## config.mk

```make
export PLATFORM = asap7
export DESIGN_NAME = keypad_matrix_scan
export DESIGN_NICKNAME = d
export VERILOG_FILES = /design/src/rtl/keypad_matrix_scan.sv
export SDC_FILE = /design/constraint.sdc
export NUM_CORES = 1
export LEC_CHECK = 0
export BUFFER_PORTS_ARGS = -buffer_cell BUFx2_ASAP7_75t_R
export CORE_MARGIN = 1
export CORE_UTILIZATION = 60
export CORNER = WC
export DETAILED_ROUTE_END_ITERATION = 7
export PLACE_DENSITY_LB_ADDON = 0.1
export SLEW_MARGIN = 10
export SYNTH_ARGS = -nofsm -noshare
export SYNTH_HDL_FRONTEND = slang
export SYNTH_SLANG_ARGS = --single-unit
```

## constraint.sdc

```tcl
# times in ps, capacitances in fF
create_clock -name clk -period 1330 [get_ports clk]
set_input_delay 266 -clock clk [delete_from_list [all_inputs] [get_ports clk]]
set_output_delay 266 -clock clk [all_outputs]
set_load 0.5 [all_outputs]
```

## src/rtl/keypad_matrix_scan.sv

```systemverilog
// 4x4 keypad scanner: rotates the active-low column drive, synchronises the rows,
// debounces one key press and release, and emits one key code per press with a 1-cycle strobe.
module keypad_matrix_scan #(
  parameter int SCAN_DIV = 1000,
  parameter int DEBOUNCE = 8
) (
  input  logic       clk,
  input  logic       reset,
  input  logic [3:0] row,
  output logic [3:0] col,
  output logic [3:0] value,
  output logic       valid
);

  localparam int CW = (SCAN_DIV > 1) ? $clog2(SCAN_DIV) : 1;
  localparam int DW = $clog2(DEBOUNCE + 1);

  localparam logic [1:0] SCAN     = 2'd0;
  localparam logic [1:0] DEBOUNCE_ST = 2'd1;
  localparam logic [1:0] HOLD     = 2'd2;

  logic [3:0]    rs_meta, rs;
  logic [CW-1:0] cnt;
  logic [1:0]    state;
  logic [3:0]    cand;
  logic [DW-1:0] dcnt;
  logic          sample, wrap, one_low, db_done;
  logic [1:0]    ridx, cidx;
  logic [3:0]    code;

  // Decisions land as the counter reaches SCAN_DIV-1 so the strobe falls in the
  // sample cycle itself; the column only moves at the following wrap.
  assign sample  = (cnt == CW'(SCAN_DIV - 2));
  assign wrap    = (cnt == CW'(SCAN_DIV - 1));
  assign db_done = ((dcnt + DW'(1)) == DW'(DEBOUNCE));

  always_comb begin
    one_low = 1'b1;
    ridx    = 2'd0;
    case (rs)
      4'b1110: ridx = 2'd0;
      4'b1101: ridx = 2'd1;
      4'b1011: ridx = 2'd2;
      4'b0111: ridx = 2'd3;
      default: one_low = 1'b0;
    endcase
  end

  always_comb begin
    cidx = 2'd0;
    case (col)
      4'b1101: cidx = 2'd1;
      4'b1011: cidx = 2'd2;
      4'b0111: cidx = 2'd3;
      default: cidx = 2'd0;
    endcase
  end

  always_comb begin
    code = 4'h0;
    case ({ridx, cidx})
      4'h0: code = 4'h1;
      4'h1: code = 4'h2;
      4'h2: code = 4'h3;
      4'h3: code = 4'hA;
      4'h4: code = 4'h4;
      4'h5: code = 4'h5;
      4'h6: code = 4'h6;
      4'h7: code = 4'hB;
      4'h8: code = 4'h7;
      4'h9: code = 4'h8;
      4'hA: code = 4'h9;
      4'hB: code = 4'hC;
      4'hC: code = 4'hE;
      4'hD: code = 4'h0;
      4'hE: code = 4'hF;
      4'hF: code = 4'hD;
      default: code = 4'h0;
    endcase
  end

  always_ff @(posedge clk or posedge reset) begin
    if (reset) begin
      rs_meta <= 4'hF;
      rs      <= 4'hF;
      cnt     <= '0;
      col     <= 4'b1110;
      state   <= SCAN;
      cand    <= 4'hF;
      dcnt    <= '0;
      value   <= 4'h0;
      valid   <= 1'b0;
    end else begin
      rs_meta <= row;
      rs      <= rs_meta;
      valid   <= 1'b0;
      cnt     <= wrap ? '0 : cnt + CW'(1);
      if (wrap && state == SCAN) col <= {col[2:0], col[3]};
      if (sample) begin
        case (state)
          SCAN: begin
            if (one_low) begin
              cand <= rs;
              if (DEBOUNCE == 1) begin
                state <= HOLD;
                dcnt  <= '0;
                value <= code;
                valid <= 1'b1;
              end else begin
                state <= DEBOUNCE_ST;
                dcnt  <= DW'(1);
              end
            end
          end
          DEBOUNCE_ST: begin
            if (rs == cand) begin
              if (db_done) begin
                state <= HOLD;
                dcnt  <= '0;
                value <= code;
                valid <= 1'b1;
              end else begin
                dcnt <= dcnt + DW'(1);
              end
            end else begin
              state <= SCAN;
              dcnt  <= '0;
            end
          end
          HOLD: begin
            // Any non-idle sample restarts the release count.
            if (rs == 4'hF) begin
              if (db_done) begin
                state <= SCAN;
                dcnt  <= '0;
              end else begin
                dcnt <= dcnt + DW'(1);
              end
            end else begin
              dcnt <= '0;
            end
          end
          default: begin
            state <= SCAN;
            dcnt  <= '0;
          end
        endcase
      end
    end
  end

endmodule

```

=== After elaboration in Yosys (flattened, before gate mapping) ===
Memory sizes are Yosys's and may differ from the RTL's. A register that Yosys moved wholly into a read port is not among the register bits.
Index checks and enable logic that the tools add are counted.

* Output and inout port bits: 9
* Word-level logic and storage cells: 55
* Bits in read-only memories: 64
* Flip-flop bits (word level): 33
* Memories kept: 1
* Input port bits: 6
* Latch bits: 0
* Bits in writable memories: 0

{| class="wikitable"
|+ Memory list
! name !! words !! width !! rd ports !! clocked after Yosys merged registers in !! write ports !! line !! text
|-
| (no name shown) || 16 || 4 || 1 || 1 || 0 || 61 || <nowiki>case ({ridx, cidx})</nowiki>
|}

* Mux-type cells: 19
* Add/subtract/negate cells: 2
* Bitwise gates (word level): 0
* Reduce and logical (&&, ||, !) cells: 7
* Magnitude comparators: 0
* Multiply operators: 0
* Shifts and indexed selects: 0
* Divide/modulo/power cells: 0
* Eq/ne operators: 18

{| class="wikitable"
|+ Operators by type and width
! cell !! count
|-
| $eq A4 B4 Y1 const B || 7
|-
| $eq A10 B10 Y1 const B || 2
|-
| $pmux W2 S3 || 3
|-
| $mux W4 || 4
|-
| $pmux W4 S3 || 1
|-
| $add A10 B1 Y10 const B || 1
|-
| $mux W10 || 1
|-
| $mux W2 || 5
|-
| $eq A4 B3 Y1 const B || 2
|-
| $ne A2 B2 Y1 const B || 3
|-
| $mux W1 || 5
|-
| $reduce_and A5 Y1 || 1
|-
| $add A4 B1 Y4 const B || 1
|-
| $eq A4 B4 Y1 || 1
|-
| $reduce_and A4 Y1 || 1
|-
| $reduce_or A4 Y1 || 1
|-
| $ne A3 B3 Y1 const B || 1
|-
| $reduce_and A3 Y1 || 1
|-
| $eq A2 B1 Y1 const B || 1
|-
| $eq A2 B2 Y1 const B || 1
|-
| $logic_not A2 Y1 || 1
|-
| $reduce_and A2 Y1 || 1
|-
| $logic_and A1 B1 Y1 || 1
|}

=== Logic depth before layout (Yosys ltp) ===
Gate-level depths: netlist (run 1).

* Depth in word-level cells: 6
* Mapped depth: 7
* Depth with buffers taken out: 5

=== Worst setup path before layout (run 1) ===
No wires, ideal clock.

* Kind: reg-to-reg
* From: reg cnt[0]
* To: reg cnt[9]
* Data arrival time: 415.5 ps
* Path slack: 881.2 ps
* Cell stages (with the launch flop): 6
* Data required time: 1296.7 ps
* Library setup time: 33.3 ps
* Path buffers: 0
* Period minus slack after synthesis: 448.8 ps
* Path through: DFFASRHQNx1 OR3x2 OR5x2 OR3x1 XOR2x2 AND2x4

* Longest elaborated chain between the ends: 2
* Elaborated cells on any way between the ends: 3
* Those cells by class: add/sub (1); eq/ne (1); mux (1)

{| class="wikitable"
|+ Ends and longest elaborated chain
! what !! line !! text
|-
| from (decl) || 23 || <nowiki>logic [CW-1:0] cnt;</nowiki>
|-
| from (signal assigned) || 97 || <nowiki>cnt <= wrap ? '0 : cnt + CW'(1);</nowiki>
|-
| $add A10 B1 Y10 / $eq A10 B10 Y1 (equally long branches) || 97, 34 ||
|-
| $mux W10 (*) || 97 ||
|}

Mark *: on every way between the ends. The rest lies on a longest branch, timed or not.
A chain may end at the register's enable or synchronous reset.

=== Final worst setup path (run 1) ===
* From: reg col[1]
* To: out col[1]

{| class="wikitable"
|+ RTL lines
! what !! line !! text
|-
| from (decl) || 10 || <nowiki>output logic [3:0] col,</nowiki>
|-
| from (signal assigned) || 98 || <nowiki>if (wrap && state == SCAN) col <= {col[2:0], col[3]};</nowiki>
|}

No word-level cell between the ends.

==> results of run 1 <==
state kept, by name (all words and copies together) (netlist names):
| register | flops |
|---|---|
| state | 2 |
| dcnt | 4 |
| value | 4 |
| rs_meta | 4 |
| rs | 4 |
| col | 4 |
| cnt | 10 |
| valid | 1 |
| cand | 4 |
synthesized netlist by cell type, types with 5 or more instances:
cell type,n
AO21x1,14
AND2x2,12
AO221x1,7
OR3x1,6
XOR2x2,6
AOI21x1,6
BUFx2,5
NAND2x1,10
INVx1,29
OA21x2,10
OAI21x1,5
DFFASRHQNx1,37
NOR2x1,9
AND3x1,15
power groups by stage:
| stage | Clock [W] | Sequential (W) | Combinational, W |
|---|---|---|---|
| after global placement | 0 | 0.0000171 | 0.00000340 |
| final | 0.0000168 | 0.0000166 | 0.00000346 |
| after CTS | 0.0000172 | 0.0000166 | 0.00000342 |
| after global routing | 0.0000179 | 0.0000166 | 0.00000366 |
| after detailed placement | 0 | 0.0000171 | 0.00000341 |
| after floorplan | 0 | 0.0000170 | 0.00000313 |
per-stage QoR:
step	area [sq um]	util, %
after floorplan	32.5	-
after global placement	34.4	68.8
after detailed placement	34.4	68.8
after CTS	35.3	70.5
after global routing	35.3	70.5
final	35.3	70.5
worst min path at each step:
stage	startpoint	slack, ps	endpoint
floorplan	rs_meta[0]	67	rs[0]
global placement	rs_meta[0]	67	rs[0]
detailed placement	rs_meta[1]	69	rs[1]
CTS	rs_meta[0]	62	rs[0]
global route	rs_meta[0]	65	rs[0]
finish	rs_meta[0]	61	rs[0]
per-layer routing:
| metal | part of all wire [%] | routed length, um |
|---|---|---|
| M3 | 51 | 236 |
| M6 | 0 | 0 |
| M5 | 1.5 | 7 |
| M4 | 7.9 | 37 |
| M2 | 39 | 184 |
| M7 | 0 | 0 |
cells by family after synthesis:
kind of cell              after synthesis  share of synthesized area, %
xor gates and xnor gates               10                          5.28
AOI/OAI and AO/OA                      56                          20.9
other                                   1                         0.141
and+or+nand+nor                        71                          21.9
DFF                                    37                          45.4
buffers and inverters                  38                          6.41
cell type report:
type                       count  area [sq um]
multi-input combinational    137          14.9
fill                         289          14.8
sequential                    37          14.0
tie                           37          1.62
tap                           52          1.52
inverter                      29          1.28
timing repair buffer          15          1.09
clock buffer                   7         0.773
clock inverter                 1        0.0875
layout by cell type, fill, tap and decap left out, types with 5 or more instances in the layout:
| cell | Yosys | routed |
|---|---|---|
| INVx1 | 29 | 28 |
| OR3x1 | 6 | 6 |
| AO221x1 | 7 | 7 |
| AOI21x1 | 6 | 6 |
| TIEHIx1 | 1 | 37 |
| XOR2x2 | 6 | 6 |
| OA21x2 | 10 | 10 |
| NAND2x1 | 10 | 10 |
| OAI21x1 | 5 | 5 |
| BUFx2 | 5 | 20 |
| AND2x2 | 12 | 12 |
| AO21x1 | 14 | 14 |
| DFFASRHQNx1 | 37 | 37 |
| NOR2x1 | 9 | 9 |
| AND3x1 | 15 | 15 |
==> qor.yml, run 1 <==
status: "complete, no violations"
die_h_um: 9.18
ys.flop_type: "DFFASRHQNx1"
wirelength_um: 467
slowest_stage: "DFFASRHQNx1"
cts_tree: "done"
grt_overflow: 0
skew_ps: 8.15
yosys_warnings: 1
cp_num_buf_inv: 2
coreArea_sq_um: 50.0
grt_pass1_vias: 1770
grt.m3_usage_pct: 13.6
dieArea_sq_um: 84.3
finalPower_w: 0.0000369
fin_crit_sh_pct: 45.5
swShare_pct: 30.1
final_layout_size_suffix_gt1_share_pct: 25.1
maxSlewHeadroom_pct: 32.8
reg2regPathDepth: 5
start_util_pct: 61.8
cts_hold_buf: 0
insertion_delay_ps: 79
finalNonFillerCells: 315
r2r-end: "cnt[9]"
peakVddDrop_uv: 380
cp-startpoint: "col[1]"
port_buffers: 14
finalSetupTns_ps: 0
cts_buffers: 5
grt_setup_unrepaired: "false"
critPathMaxStageDelay_ps: 164
synth_seq_cells: 37
max-cap-violations: 0
place_inst: 307
yosysTopAreaCellShare_pct: 45.4
r2r_slack_ps: 857
worstPathCellList: "INVx1, BUFx2"
diodes: 0
cts_max_path_buffers: 2
cts_num_sinks: 37
top_usage_layer: "M2"
pwr-share-comb_pct: 9.4
p_per_area_nw_per_um2: 1050
globalplace.congestion: 0.523
setup_viol: 0
worstReg2RegStart: "cnt[0]"
cp.required_ps: 1064
dieWidth_um: 9.18
synth_area_sq_um: 30.9
route.detailed.drc: 0
ctsResizeCount: 0
p_int_w: 0.0000254
cts_setup_buffers: 0
ys_top_cells_by_area: "DFFASRHQNx1 45%, AND3x1 4.2%, INVx1 4.1%"
area_growth_syn_to_layout_pct: 14.1
grt_pass1_wl_um: 786
yosysTopAreaCell: "DFFASRHQNx1"
tightest_slew_ps: 215
path_delay_family: "flip-flops"
ctsRootBufferMaster: "BUFx2"
syn_avg_cell_area_sq_um: 0.145
hold_viol_final: 0
finalWorstSetupSlack_ps: 725
use_m4_pct: 2.30
min_path_type: "flop to flop"
grt_max_degree: 30
hold_ws_ps: 61.2
cp-start-kind: "flop"
power.share.sequential_pct: 45.0
pwr-share-clk_pct: 45.6
min_period_ps: 605
crit_end: "col[1]"
dr.pass1.iters: 4
grt.m2_usage_pct: 16.7
rows: 26
ioPinCount: 15
hold_depth: 1
slew_viol_final: 0
synth_cell_types: 34
grtUsageTotal_pct: 7.06
drt_iter0_markers: 56
worst-setup-path-type: "flop to output pin"
fin_nets: 268
clk_pin_slew_worst_paths_ps: 52
path_depth: 2
path_max_fanout: 12
vias: 2024
crit_arrival_ps: 339
timing.fmax_ghz: 1.65
postRouteAntennaNets: 0
switchingPower_w: 0.0000111
dp_hpwl_um: 356
async_reset_ff_share_pct: 100
post_drt_via_cell_ratio: 6.43
post_drt_wl_per_cell_um: 1.48
pre_cts_ws_ps: 822
p_leak_nw: 366
h-tree-depth: 2
netlist_instances: 213
end_kind: "output pin"
yosysSeqAreaShare_pct: 45.4
No activity file was read; power rests on OpenSTA's default activity.
==> run 2: changes to the inputs <==
--- a/config.mk
+++ b/config.mk
@@ -7,7 +7,7 @@
 export LEC_CHECK = 0
 export BUFFER_PORTS_ARGS = -buffer_cell BUFx2_ASAP7_75t_R
 export CORE_MARGIN = 1
-export CORE_UTILIZATION = 60
+export CORE_UTILIZATION = 54
 export CORNER = WC
 export DETAILED_ROUTE_END_ITERATION = 7
 export PLACE_DENSITY_LB_ADDON = 0.1
==> constraint.sdc (replaced) <==
# times in ps, capacitances in fF
create_clock -name clk -period 510 [get_ports clk]
set_input_delay 102 -clock clk [delete_from_list [all_inputs] [get_ports clk]]
set_output_delay 102 -clock clk [all_outputs]
set_load 0.5 [all_outputs]
==> qor.yml, run 2 (synthesis results as in run 1) <==
status: "complete, no violations"
grt_pass1_vias: 1856
worstReg2RegStart: "cnt[1]"
globalplace.congestion: 0.541
vias: 2104
grt_overflow: 0
r2r-end: "cnt[9]"
diodes: 0
p_int_w: 0.0000663
max-cap-violations: 0
mostFrequentLayoutCells: "37 x DFFASRHQNx1, 37 x TIEHIx1, 28 x INVx1, 22 x BUFx2, 15 x AND3x1"
coreArea_sq_um: 54.7
dieArea_sq_um: 91.5
hold_start: "row[2]"
timing.fmax_ghz: 2.16
pwr-share-clk_pct: 45.8
ctsRootBufferMaster: "BUFx2"
fin_nets: 270
insertion_delay_ps: 79
cts_tree: "done"
grtUsageTotal_pct: 7.07
post_drt_via_cell_ratio: 6.60
dp_hpwl_um: 361
h-tree-depth: 2
wl_m3_um: 244
worst-setup-path-type: "flop to flop"
fin_crit_sh_pct: 91.0
ctsResizeCount: 0
grt_max_degree: 30
pwr-share-comb_pct: 9.0
tightest_slew_ps: 221
post_drt_wl_per_cell_um: 1.50
crit_arrival_ps: 516
peakVddDrop_uv: 872
p_leak_nw: 369
cts_buffers: 5
largest_register_ffs: 10
swShare_pct: 30.1
area_growth_syn_to_layout_pct: 14.7
reg2regPathDepth: 5
final_layout_size_suffix_gt1_share_pct: 25.7
cts_max_path_buffers: 2
min_period_ps: 464
finalPower_w: 0.0000954
finalSetupTns_ps: 0
wirelength_um: 479
die_h_um: 9.57
maxSlewHeadroom_pct: 30.9
rows: 27
top_register: "cnt"
dr.max_layer_used: "M5"
grt_pass1_wl_um: 827
power.share.sequential_pct: 45.2
r2r_slack_ps: 46
end_kind: "flop"
m4_length_um: 39
switchingPower_w: 0.0000288
ioPinCount: 15
start_util_pct: 56.5
crit_end: "cnt[9]"
slew_viol_final: 0
cp-start-kind: "flop"
skew_ps: 8.74
path_max_fanout: 8
p_per_area_nw_per_um2: 2690
finalNonFillerCells: 319
cts_setup_buffers: 0
nFillCells: 308
grt_setup_unrepaired: "false"
cp.required_ps: 562
cts_hold_buf: 0
place_inst: 311
clk_pin_slew_worst_paths_ps: 53
hold_viol_final: 0
setup_viol: 0
cts_num_sinks: 37
wl_m2_um: 186
min_path_type: "input port to flop"
cp-startpoint: "cnt[1]"
dr.pass1.iters: 2
postRouteAntennaNets: 0
route.detailed.drc: 0
dieWidth_um: 9.57
port_buffers: 14
drt_iter0_markers: 37
## run 2: critical path, stage by stage, from the launching register on
cell,delay [ps]
DFFASRHQNx1,118
OR3x2,80
OR5x2,103
OR3x1,57
XOR2x2,54
AND2x4,26
## run 2: cell type report
type	count	area [sq um]	share of cell area [%]
Clock buffer	7	0.773	2.18
Clock inverter	1	0.0875	0.247
Inverter	29	1.28	3.62
Multi-Input combinational cell	137	14.9	41.9
Sequential cell	37	14.0	39.5
Tap cell	54	1.57	4.44
Tie cell	37	1.62	4.56
Timing Repair Buffer	17	1.24	3.49
## run 2: power by group through the flow
stage | clock, W | combinational (W) | sequential [W]
after floorplan | 0 | 0.00000774 | 0.0000441
after global placement | 0 | 0.00000842 | 0.0000445
after detailed placement | 0 | 0.00000847 | 0.0000446
after CTS | 0.0000444 | 0.00000847 | 0.0000432
after global routing | 0.0000467 | 0.00000910 | 0.0000432
final | 0.0000437 | 0.00000856 | 0.0000432
## run 2: how the worst min path moves through the flow
stage | endpoint | slack [ps] | cells past startpoint
6_report | rs_meta[2] | 14 | 1
5_1_grt | rs_meta[1] | 6 | 1
4_1_cts | rs_meta[1] | 11 | 1
3_5_place_dp | rs[2] | 69 | 1
3_3_place_gp | rs[1] | 67 | 1
2_1_floorplan | rs[0] | 67 | 1
## run 2: per-layer routing
metal	vias up	track usage, %
M7	-	0
M6	0	0
M5	0	1.87
M4	14	2.66
M3	114	13.7
M2	1176	16.3
M1	800	-
## run 2: per-stage QoR
step                      instance area, sq um  hold slack, ps  setup WS (ps)  utilization (%)
final                                     35.5            14.0           46.0             64.8
after CTS                                 35.5            11.4           44.9             64.8
after detailed placement                  34.6            68.7           54.8             63.3
after global routing                      35.5            5.82           32.0             64.8
after floorplan                           32.5            67.2           61.2                -
after global placement                    34.6            67.4           61.1             63.3
